==> src/rtl/calc4_defs.sv <==
// Shared key codes, FSM state encoding and datapath width for the 4-bit calculator.
package calc4_defs;

    localparam int WIDTH = 4;

    typedef enum logic [2:0] {
        KEY_DIGIT = 3'd0,
        KEY_ADD   = 3'd1,
        KEY_SUB   = 3'd2,
        KEY_EQ    = 3'd3,
        KEY_CLR   = 3'd4
    } key_t;

    typedef enum logic [1:0] {
        S_A    = 2'd0,
        S_B    = 2'd1,
        S_CALC = 2'd2,
        S_RES  = 2'd3
    } state_t;

endpackage

==> src/rtl/addsub4.sv <==
// Combinational 4-bit adder/subtractor; wraps modulo 2^4, no carry/borrow out.
module addsub4 (
    input  logic [3:0] a,
    input  logic [3:0] b,
    input  logic       sel,
    output logic [3:0] y
);

    assign y = sel ? (a - b) : (a + b);

endmodule

==> src/rtl/calc4.sv <==
// Calculator top: key controller wired to the addsub4 arithmetic block.
module calc4
    import calc4_defs::*;
(
    input  logic             clk,
    input  logic             rst,
    input  logic             key_valid,
    output logic             key_ready,
    input  logic [2:0]       key_type,
    input  logic [WIDTH-1:0] key_data,
    output logic [WIDTH-1:0] disp,
    output logic             result_valid,
    output logic [1:0]       state
);

    logic [WIDTH-1:0] op_a, op_b, op_y;
    logic             op_sel;

    calc4_ctrl #(.WIDTH(WIDTH)) u_ctrl (
        .clk          (clk),
        .rst          (rst),
        .key_valid    (key_valid),
        .key_ready    (key_ready),
        .key_type     (key_type),
        .key_data     (key_data),
        .a            (op_a),
        .b            (op_b),
        .sel          (op_sel),
        .y            (op_y),
        .disp         (disp),
        .result_valid (result_valid),
        .state        (state)
    );

    addsub4 u_addsub (
        .a   (op_a),
        .b   (op_b),
        .sel (op_sel),
        .y   (op_y)
    );

endmodule

==> src/rtl/calc4_ctrl.sv <==
// Operand/operation controller feeding addsub4; latches its result into an accumulator.
//   state  | meaning
//   S_A    | entering operand A
//   S_B    | entering operand B
//   S_CALC | one-cycle compute, keys blocked
//   S_RES  | result shown, ready to chain
module calc4_ctrl
    import calc4_defs::*;
#(
    parameter int WIDTH = calc4_defs::WIDTH
) (
    input  logic             clk,
    input  logic             rst,
    input  logic             key_valid,
    output logic             key_ready,
    input  logic [2:0]       key_type,
    input  logic [WIDTH-1:0] key_data,
    output logic [WIDTH-1:0] a,
    output logic [WIDTH-1:0] b,
    output logic             sel,
    input  logic [WIDTH-1:0] y,
    output logic [WIDTH-1:0] disp,
    output logic             result_valid,
    output logic [1:0]       state
);

    state_t           state_q, state_d;
    logic [WIDTH-1:0] a_q, a_d;
    logic [WIDTH-1:0] b_q, b_d;
    logic [WIDTH-1:0] acc_q, acc_d;
    logic             sel_q, sel_d;
    logic             rv_q, rv_d;
    logic             key_acc;

    always_ff @(posedge clk) begin
        if (rst) begin
            state_q <= S_A;
            a_q     <= '0;
            b_q     <= '0;
            acc_q   <= '0;
            sel_q   <= 1'b0;
            rv_q    <= 1'b0;
        end else begin
            state_q <= state_d;
            a_q     <= a_d;
            b_q     <= b_d;
            acc_q   <= acc_d;
            sel_q   <= sel_d;
            rv_q    <= rv_d;
        end
    end

    assign key_acc = key_valid && key_ready;

    always_comb begin
        state_d = state_q;
        a_d     = a_q;
        b_d     = b_q;
        acc_d   = acc_q;
        sel_d   = sel_q;
        rv_d    = 1'b0;
        if (state_q == S_CALC) begin
            // Result becomes the next A so a following operator chains from it.
            acc_d   = y;
            a_d     = y;
            rv_d    = 1'b1;
            state_d = S_RES;
        end else if (key_acc) begin
            case (key_type)
                KEY_CLR: begin
                    state_d = S_A;
                    a_d     = '0;
                    b_d     = '0;
                    acc_d   = '0;
                    sel_d   = 1'b0;
                end
                KEY_DIGIT: begin
                    if (state_q == S_B) begin
                        b_d = key_data;
                    end else begin
                        a_d     = key_data;
                        state_d = S_A;
                    end
                end
                KEY_ADD, KEY_SUB: begin
                    sel_d = (key_type == KEY_SUB);
                    if (state_q != S_B) b_d = '0;
                    state_d = S_B;
                end
                KEY_EQ: begin
                    if (state_q == S_B || state_q == S_RES) state_d = S_CALC;
                end
                default: ;
            endcase
        end
    end

    always_comb begin
        key_ready = (state_q != S_CALC);
        case (state_q)
            S_B:     disp = b_q;
            S_RES:   disp = acc_q;
            default: disp = a_q;
        endcase
    end

    assign a            = a_q;
    assign b            = b_q;
    assign sel          = sel_q;
    assign result_valid = rv_q;
    assign state        = state_q;

endmodule

==> config.mk <==
export PLATFORM = ihp-sg13g2
export DESIGN_NAME = calc4
export DESIGN_NICKNAME = d
export VERILOG_FILES = /design/src/rtl/calc4_defs.sv /design/src/rtl/addsub4.sv /design/src/rtl/calc4.sv /design/src/rtl/calc4_ctrl.sv
export SDC_FILE = /design/constraint.sdc
export NUM_CORES = 1
export LEC_CHECK = 0
export ABC_AREA = 1
export BUFFER_PORTS_ARGS = -buffer_cell sg13g2_buf_2
export CAP_MARGIN = 15
export CORE_MARGIN = 20
export CORE_UTILIZATION = 50
export DETAILED_ROUTE_END_ITERATION = 12
export PLACE_DENSITY = 0.72
export SYNTH_ARGS = -nofsm -noshare
export SYNTH_HDL_FRONTEND = slang
export SYNTH_HIERARCHICAL = 1
export SYNTH_SLANG_ARGS = --single-unit
==> constraint.sdc <==
create_clock -name clk -period 2 [get_ports clk]
set_input_delay 0.3 -clock clk [delete_from_list [all_inputs] [get_ports clk]]
set_output_delay 0.3 -clock clk [all_outputs]
set_load 0.05 [all_outputs]
==> summary.md, run 1 <==
The run finished with clean final reports. Averaged over all synthesized cells, the footprint is 12.8 um^2. The vertical die dimension came out at 105 um. The most critical setup path has its startpoint at u_ctrl/b[0]. The run gives 0 as the leftover overflow at the end of global routing.

After the first detailed-routing iteration, the DRC count stood at 64. Data required time of the critical path: 2.07 ns. The ratio of cells with drive above 1 in the final layout works out to 0.252. The post-synthesis xor/xnor area fraction came out at 0.0414. Dividing the detail-routed wire length by the instance count gives 19.7 um.

The finished cells cover 0.00240 mm^2. The number of setup buffers added after CTS was 0; the sequential cell fraction of total power was 0.577. For the smallest hold slack, the log shows 0.276 ns. Counting the fill cells in the layout gives 239. The run gives 0.19 ns as the clock network latency to the later pin of the worst-skew pair. The run gives 2 as the total number of H-tree levels. The total Metal3 wirelength after detailed routing was 1650 um; the count of nets left with antenna violations after detail routing was 0.

The total area inside the core boundary comes to 0.00389 mm^2. Excluding fillers, the count of instances in the completed layout stands at 202. Data arrival at the endpoint of the critical path: 1.38 ns.

The worst register-to-register path ends at u_ctrl/a[3]. Clock-pin slew was measured on the worst setup and hold paths at 0.06 ns. The most critical setup path has its endpoint at u_ctrl/a[3]. The ratio of total power to cell area was 358 mW/mm^2; the final critical-path required period was 1.31 ns. After synthesis, the largest family of logic cells by area is simple AND/OR/NAND/NOR gates. In this run the cell area of the synthesized design comes to 0.00210 mm^2. Counting along the longest clock path gives a buffer depth of 2.

The area share of the largest cell type after synthesis was 0.372; the peak supply drop was 0.00378 V. The share of the clock period used by the worst path works out to 0.656. The run gives 0 as the initial antenna violation count. Number of gates given a new drive strength after cts: 0. Master cell of the clock root buffer: sg13g2_buf_2.

The largest net degree at the start of global routing was 9; the total length of routed wires was 3980 um. For this block, wires on Metal2 add up to 2240 um. Counting every instance in the synthesized netlist gives 165. The total number of yosys warnings was 5; the transition at the pin with the smallest max-transition slack was 0.234 ns. On the final layout, the worst clock skew is 0.0135 ns.

The most frequent standard cell in the layout excluding fill and tap cells was sg13g2_nand2_1. 18 I/O pins were placed. The standard-cell row count was 16; the clock network fraction of total power was 0.142. The share of cell area taken by muxes after synthesis is 0, and the register-to-register path setup slack is 0.69 ns. The top flip-flop cell by instance count after synthesis was sg13g2_dfrbpq_1. The tightest min-delay check is of the input port to flip-flop type.

The die covers 0.0110 mm^2. In the layout the commonest cells are sg13g2_nand2_1 (37), sg13g2_nor2_1 (23), sg13g2_buf_2 (22), sg13g2_dfrbpq_1 (16), sg13g2_tiehi (16). TritonCTS sink count: 16. The logs give 3270 um for the HPWL after detailed placement and 0 for the number of buffers inserted for hold repair after clock tree synthesis. TritonCTS built the clock tree. Setup total negative slack on the finished layout was measured at 0 ns. The count of antenna diodes in the layout was 0. Counting flops and latches in the post-synthesis netlist gives 16. Detailed-route via count: 1,112.

Relative to the synthesized area, the layout overhead comes to 13.9%. The area share of and/or/nand/nor cells after synthesis was 0.434; the number of nets in the layout was 214. The share of the synthesized area in compound gates (AO/OA/AOI/OAI) works out to 0.0741. The tools report the relative slew slack as 0.907.

The sequential share of the synthesized area is 0.372, and the highest net fanout along the worst path is 6. The first global-routing pass estimated 6830 um of wire. In this run the static leakage power is 98.3 nW. The run gives 0.281 as the combinational power share. The net switching share of the total power works out to 0.291. The max-fanout violation count is 0, and the Metal4 wire length is 88 um. The number of pins with negative max-slew slack in the final report was 0; the depth of the most critical reg-to-reg path was 13. The analysis attributes to net switching a power of 0.250 mW.

The launch point of the worst reg-to-reg path was u_ctrl/b[0]. The synthesized netlist contains 25 unique library cells. Inserted tap cell count: 0.

STA classifies the critical path endpoint as a flip-flop. The internal power of the cells totals 0.608 mW. The tools report the number of search-and-repair iterations in the first detailed-routing pass as 4. The worst setup path is launched from a flip-flop.

The global router's overall resource usage is 0.0566, and the average vias per placed instance is 5.50. The tools report the instance area at placement as 0.00235 mm^2. Derived from the worst setup path, the maximum achievable clock frequency is 762 MHz. Setup repair after global routing left no endpoint under its margin.

Via count of the first global-routing pass: 1,154. Buffers placed on the I/O ports in this run total 17. The biggest area contributor in the post-synthesis netlist is sg13g2_dfrbpq_1. By area the synthesized netlist is led by sg13g2_dfrbpq_1 (37%), sg13g2_nand2_1 (13%), sg13g2_nor2_1 (7.9%), sg13g2_nand2_2 (6.2%), sg13g2_nand3_1 (5.6%).

The tool flagged a number of max-cap violations equal to 0. The setup path with the least slack is of type flip-flop to flip-flop. The run gives 0.541 as the starting density of the core. The tools report the final routed DRC violation total as 0.

The number of CTS-inserted buffers was 5. The die outline width works out to 105 um. Global placement routability congestion: 0.488. The final count of hold timing violations came out at 0.

The tools report the total of endpoints with negative setup slack in the final report as 0. Including well taps, the total number of placed cells is 197.
layout make-up:
| class | count | area [um^2] | area share |
|---|---|---|---|
| tie | 16 | 116 | 0.0484 |
| clock buffer | 5 | 45.4 | 0.0189 |
| timing repair buffer | 19 | 169 | 0.0704 |
| inverter | 18 | 127 | 0.0530 |
| sequential | 16 | 784 | 0.327 |
| multi-input combinational | 128 | 1160 | 0.482 |
metrics by stage:
| step | worst slack [ns] | util | power, mW |
|---|---|---|---|
| after CTS | 0.676 | 0.616 | 0.861 |
| after global placement | 0.796 | 0.604 | 0.731 |
| after detailed placement | 0.718 | 0.604 | 0.741 |
| final | 0.688 | 0.616 | 0.858 |
| after floorplan | 0.792 | - | 0.687 |
| after global routing | 0.582 | 0.616 | 0.906 |
power by group through the flow:
stage                     registers, mW  logic (mW)  clock network [mW]
after CTS                         0.494       0.241               0.126
after floorplan                   0.505       0.181                   0
after global placement            0.499       0.232                   0
after global routing              0.497       0.268               0.142
final                             0.495       0.241               0.122
after detailed placement          0.501       0.240                   0
worst max-delay path, stage by stage, from the launching register on:
cell	delay, ns
sg13g2_dfrbpq_1	0.27
sg13g2_nor2_2	0.06
sg13g2_nor2b_2	0.09
sg13g2_xnor2_1	0.15
sg13g2_nand2_2	0.10
sg13g2_nand2_2	0.06
sg13g2_nand3_1	0.09
sg13g2_nand2_2	0.05
sg13g2_nand2_1	0.08
sg13g2_inv_1	0.05
sg13g2_a21oi_1	0.03
sg13g2_nand2_1	0.05
sg13g2_nand2_1	0.05
sg13g2_nor2_1	0.05
metal layers:
metal	global-route usage	share of wire	up-vias
Metal1	-	-	587
Metal5	0	0.0015	-
Metal2	0.150	0.56	491
Metal4	0	0.022	2
Metal3	0.0854	0.41	32
how the worst min path moves through the flow:
stage / startpoint / cells after the start / to / slack [ns]
2_1_floorplan: u_ctrl/acc_q[0] / 2 / u_ctrl/acc_q[0] / 0.28
3_3_place_gp: u_ctrl/acc_q[0] / 2 / u_ctrl/acc_q[0] / 0.29
3_5_place_dp: u_ctrl/acc_q[1] / 2 / u_ctrl/acc_q[1] / 0.29
4_1_cts: rst / 2 / u_ctrl/acc_q[1] / 0.27
5_1_grt: rst / 2 / u_ctrl/acc_q[2] / 0.25
6_report: rst / 2 / u_ctrl/acc_q[3] / 0.28
synth_stat cells, drive strengths merged (4+ instances only):
master / n
nor3: 4
inv: 18
dfrbpq: 16
nor2b: 9
a21oi: 14
nor2: 27
xor2: 4
nand2: 49
nand3: 13
flip-flops by register name, indices dropped and copies added (netlist names):
| signal | flops |
|---|---|
| u_ctrl/acc_q | 4 |
| u_ctrl/result_valid | 1 |
| u_ctrl/state | 2 |
| u_ctrl/b | 4 |
| u_ctrl/sel | 1 |
| u_ctrl/a | 4 |
cell families after synthesis:
kind of cell | after synthesis
buffers and inverters | 20
other | 1
AO/OA/AOI/OAI | 16
AND/OR/NAND/NOR | 106
flip-flops | 16
XOR/XNOR | 6
No activity file was read; power rests on OpenSTA's default activity.
==> run 2, diff against run 1 <==
--- a/config.mk
+++ b/config.mk
@@ -5,13 +5,13 @@
 export SDC_FILE = /design/constraint.sdc
 export NUM_CORES = 1
 export LEC_CHECK = 0
-export ABC_AREA = 1
+export ABC_AREA = 0
 export BUFFER_PORTS_ARGS = -buffer_cell sg13g2_buf_2
 export CAP_MARGIN = 15
 export CORE_MARGIN = 20
 export CORE_UTILIZATION = 50
 export DETAILED_ROUTE_END_ITERATION = 12
-export PLACE_DENSITY = 0.72
+export PLACE_DENSITY = 0.74
 export SYNTH_ARGS = -nofsm -noshare
 export SYNTH_HDL_FRONTEND = slang
 export SYNTH_HIERARCHICAL = 1
==> constraint.sdc (replaced) <==
create_clock -name clk -period 1.1 [get_ports clk]
set_input_delay 0.165 -clock clk [delete_from_list [all_inputs] [get_ports clk]]
set_output_delay 0.165 -clock clk [all_outputs]
set_load 0.05 [all_outputs]
==> run 2 against run 1 <==
- the run now ends with negative setup slack unresolved
- sequential power rose by 65%
- cell count rose by 9.4%
- sequential share of layout area fell by 4.1 points
- combinational power fell by 4%
- sequential cell count did not move
- maximum frequency rose by 8.7%
- die area rose by 2.3%
- clock skew fell by 0.0020 ns
- clock power rose by 110%
- critical endpoint is now u_ctrl/acc_q[3]
- highest routed layer unchanged
==> summary.md, run 2 <==
The final core utilization is 0.699 (+0.0832), and the net switching share of the total power is 0.218 (-0.0723). The tools report the detailed-route via count as 1,285 (+16%). The final critical-path required period works out to 1.21 ns (-0.105 ns). The synthesized flop and latch total came out at 16 (unchanged). The overall die area is 0.0113 mm^2 (+2.3%), and the ratio of cells with drive above 1 in the final layout is 0.226 (-0.0262).

The sequential cell fraction of total power is 0.625 (+0.048), and the highest net fanout along the worst path is 7 (+1). The area share of the largest cell type after synthesis is 0.359 (-0.0133), and the count of non-filler cells in the finished layout is 221 (+9.4%). The number of pins with negative max-slew slack in the final report was 0 (unchanged); the number of distinct library cells after synthesis was 30 (+20%). Design internal power: 1.02 mW (+68%). The standard-cell row count was 16 (unchanged); the largest net degree at the start of global routing was 9 (unchanged). The path class of the tightest hold or removal check is input port to flip-flop. STA classifies the critical path endpoint as a flip-flop. The run gives 2 (unchanged) as the buffer levels on the longest clock path. For the post-synthesis instance area, the log shows 0.00218 mm^2 (+3.7%).

Among cell families on the critical path, the largest total delay comes from compound AO/OA/AOI/OAI gates. The maximum single-stage delay on the critical path is 0.22 ns (-0.05 ns). The transition at the pin with the smallest max-transition slack works out to 0.188 ns (-0.0459 ns). The run gives 0 (unchanged) as the initial antenna violation count. The flow ran to the end, but the final reports show violations. Leaving out fill and tap cells, the most frequent cell in the layout is sg13g2_buf_1. For the data arrival at the endpoint of the critical path, the log shows 1.27 ns (-0.11 ns).

The kind of critical path is flip-flop to flip-flop. The count of nets left with antenna violations after detail routing came out at 0 (unchanged). The number of I/O port buffers is 17 (unchanged). The run gives 7240 um (+5.9%) as the wire length of the first global-routing pass. The sequential share of the synthesized area was 0.359 (-0.0133); the max-fanout violation count was 0 (unchanged). The run gives 5 (+1) as the number of search-and-repair iterations in the first detailed-routing pass. The leakage power was 86.1 nW (-12%).

In the synthesized netlist, the cells that appear most often are sg13g2_a21oi_1 (26), sg13g2_dfrbpq_1 (16), sg13g2_o21ai_1 (16). Master cell of the clock root buffer: sg13g2_buf_2. The launch point of the worst reg-to-reg path was u_ctrl/sel. Yosys instantiated no cell more often than sg13g2_a21oi_1.

The share of the clock period used by the worst path is 1.10 (+0.442). TritonCTS sink count: 16 (unchanged). The worst hold path cell count was 2 (unchanged); the post-synthesis cell count was 157 (-4.8%). The average vias per placed instance is 5.81 (+5.6%), and the die outline width is 106 um (+1.1%). The critical path goes through xor2_1 -> o21ai_1 -> a221oi_1 -> xnor2_1 -> buf_1 -> a22oi_1 -> nor2_1. The run gives 18 (unchanged) as the total I/O pin count.

The final count of hold timing violations is 0 (unchanged), and the relative area change from synthesis to final layout is 27.4%. The global router's overall resource usage was 0.0599 (+0.00331). The top cell types in the final layout, fill and taps aside, are sg13g2_buf_1 (28), sg13g2_buf_2 (20), sg13g2_a21oi_1 (20), sg13g2_o21ai_1 (16), sg13g2_tiehi (16). The tools report the total number of yosys warnings as 5 (unchanged).

TritonCTS built the clock tree. Average wire length per cell after detail routing: 20.4 um (+3.6%). The run gives 203 (+3.0%) as the total placed cells including tap cells. The total length of routed wires is 4510 um (+13%).

Cell with the biggest individual delay on the critical path: sg13g2_dfrbpq_2. The run gives 90 (+41%) as the number of DRC markers in iteration 0. The tools report the number of inserted filler cells in the final layout as 220 (-7.9%). The clock network fraction of total power was 0.198 (+0.056). Data required time of the critical path: 1.16 ns (-0.91 ns).

The count of maximum capacitance violations is 0 (unchanged), and the clock network latency to the later pin of the worst-skew pair is 0.19 ns (about the same). Total of endpoints with negative setup slack in the final report: 4 (+4). The final reports fail on negative setup slack.

The ratio of total power to cell area came out at 471 mW/mm^2 (+32%). Setup repair after global routing could not meet its margin everywhere. Ranked by total cell area, the synthesized netlist is headed by sg13g2_dfrbpq_1 (36%), sg13g2_a21oi_1 (11%), sg13g2_o21ai_1 (6.7%), sg13g2_and2_1 (5.8%), sg13g2_nor2_1 (4.3%). The tools report the inserted tap cell count as 0 (unchanged). For the total number of H-tree levels, the log shows 2 (unchanged). The depth of the most critical reg-to-reg path was 7 (-6).

The instance count on the critical path is 7 (-6), and the starting density of the core is 0.549 (+0.00777). The run gives 0.177 (-0.104) as the combinational power share. In this run the most critical hold path is launched from rst.

The logs give 0 (unchanged) for the leftover overflow at the end of global routing and 1,191 (+3.2%) for the via count of the first global-routing pass. The run gives 0.478 (-2.0%) as the global placement routability congestion. Buffering stage count on the worst path with inverters included: 1 (unchanged).

Top flip-flop cell by instance count after synthesis: sg13g2_dfrbpq_1. Cell type with the largest total area after synthesis: sg13g2_dfrbpq_1. Final setup skew: 0.0114 ns (-0.00204 ns).

The HPWL after detailed placement is 3410 um (+4.2%). The setup slack of the critical path after layout is -0.108 ns (-0.795 ns), and the count of antenna diodes in the layout is 0 (unchanged). The timing-limited maximum frequency is 828 MHz (+8.7%), and the relative slew slack is 0.925 (+0.0183).

Tracing the worst setup path back leads to its startpoint at u_ctrl/sel. The number of CTS-inserted buffers came out at 5 (unchanged). For the final routed DRC violation total, the log shows 0 (unchanged). The clock slew seen by the registers of the worst setup and hold paths was 0.05 ns (about the same); the area occupied by multi-input gates was 0.00127 mm^2 (+9.6%). The run gives 797 um^2 (+1.6%) as the footprint of the flip-flops and latches. The average cell area after synthesis works out to 13.9 um^2 (+9.0%).

Type of origin of the critical path: a flip-flop. The logs give 0.286 mW (+15%) for the switching component of the power and 0.00398 mm^2 (+2.2%) for the total core area. Vertical die dimension: 106 um (+1.1%). The peak supply drop is 0.00458 V (+21%), and the number of nets in the layout is 230 (+7.5%).
[run 2: cell count changes after synthesis, moves of 10 or more]
cell            change
sg13g2_o21ai_1     +14
sg13g2_nand2_2     -12
sg13g2_and2_1      +14
sg13g2_nand3_1     -10
sg13g2_a21oi_1     +14
sg13g2_nand2_1     -25
sg13g2_nor2_1      -10
[run 2: metrics by stage]
step | setup WS [ns] | instance area [um^2] | power, mW | TNS [ns] | hold WS [ns]
4_1_cts | -0.105 | 2590 | 1.28 | -0.264 | 0.105
3_3_place_gp | -0.0197 | 2500 | 1.02 | -0.0342 | 0.296
5_1_grt | -0.175 | 2780 | 1.37 | -0.758 | 0.0981
6_report | -0.108 | 2780 | 1.31 | -0.355 | 0.119
2_1_floorplan | -0.0733 | 2300 | 0.968 | -0.271 | 0.281
3_5_place_dp | -0.0847 | 2500 | 1.02 | -0.193 | 0.300
[run 2: final cells by class]
| type | instances | share of cell area |
|---|---|---|
| inverter | 9 | 0.0202 |
| multi-input combinational | 124 | 0.455 |
| timing repair buffer | 48 | 0.172 |
| sequential | 16 | 0.286 |
| tie | 16 | 0.0417 |
| clock buffer | 8 | 0.0241 |
[run 2: final timing paths]
| kind | slack [ns] | to |
|---|---|---|
| setup / recovery | -0.11 | u_ctrl/acc_q[3] |
| hold / removal | 0.12 | u_ctrl/sel |
| setup reg to reg | -0.11 | u_ctrl/acc_q[3] |
| hold reg to reg | 0.32 | u_ctrl/acc_q[2] |
[run 2: routing by layer]
metal   part of all wire  up-vias  track usage  wire (um)
Metal2              0.57      572        0.162       2570
Metal3              0.39       57       0.0856       1760
Metal5           0.00022        -            0          1
Metal1                 -      654            -          -
Metal4             0.040        2      0.00221        179
[run 2: timing repair]
action	4_1_cts	5_1_grt
setup buffers	2	8
hold buffers	0	0
gates resized for setup	1	23
endpoints found under the setup margin	7	13
pin swaps	1	8
[run 2: cells by family (layout without fill, tap and decap cells)]
family,count (synthesis),count (layout),synth area share
compound gates,51,51,0.225
xor+xnor,12,12,0.0798
buf+inv,16,65,0.0757
flops,16,16,0.359
mux,3,3,0.0249
other cells,1,16,0.00333
simple gates,58,58,0.232
[run 2: power groups by stage]
stage / clock network, mW / logic, mW / registers, mW
global route: 0.298 / 0.252 / 0.818
finish: 0.260 / 0.231 / 0.819
global placement: 0 / 0.191 / 0.828
detailed placement: 0 / 0.196 / 0.828
floorplan: 0 / 0.136 / 0.832
CTS: 0.268 / 0.200 / 0.815
[run 2: worst register-to-register path, stage delays in order, from the launching register on]
cell and delay, ns:
sg13g2_dfrbpq_2 0.22, sg13g2_xor2_1 0.19, sg13g2_o21ai_1 0.09, sg13g2_a221oi_1 0.21
sg13g2_xnor2_1 0.15, sg13g2_buf_1 0.10, sg13g2_a22oi_1 0.07, sg13g2_nor2_1 0.06
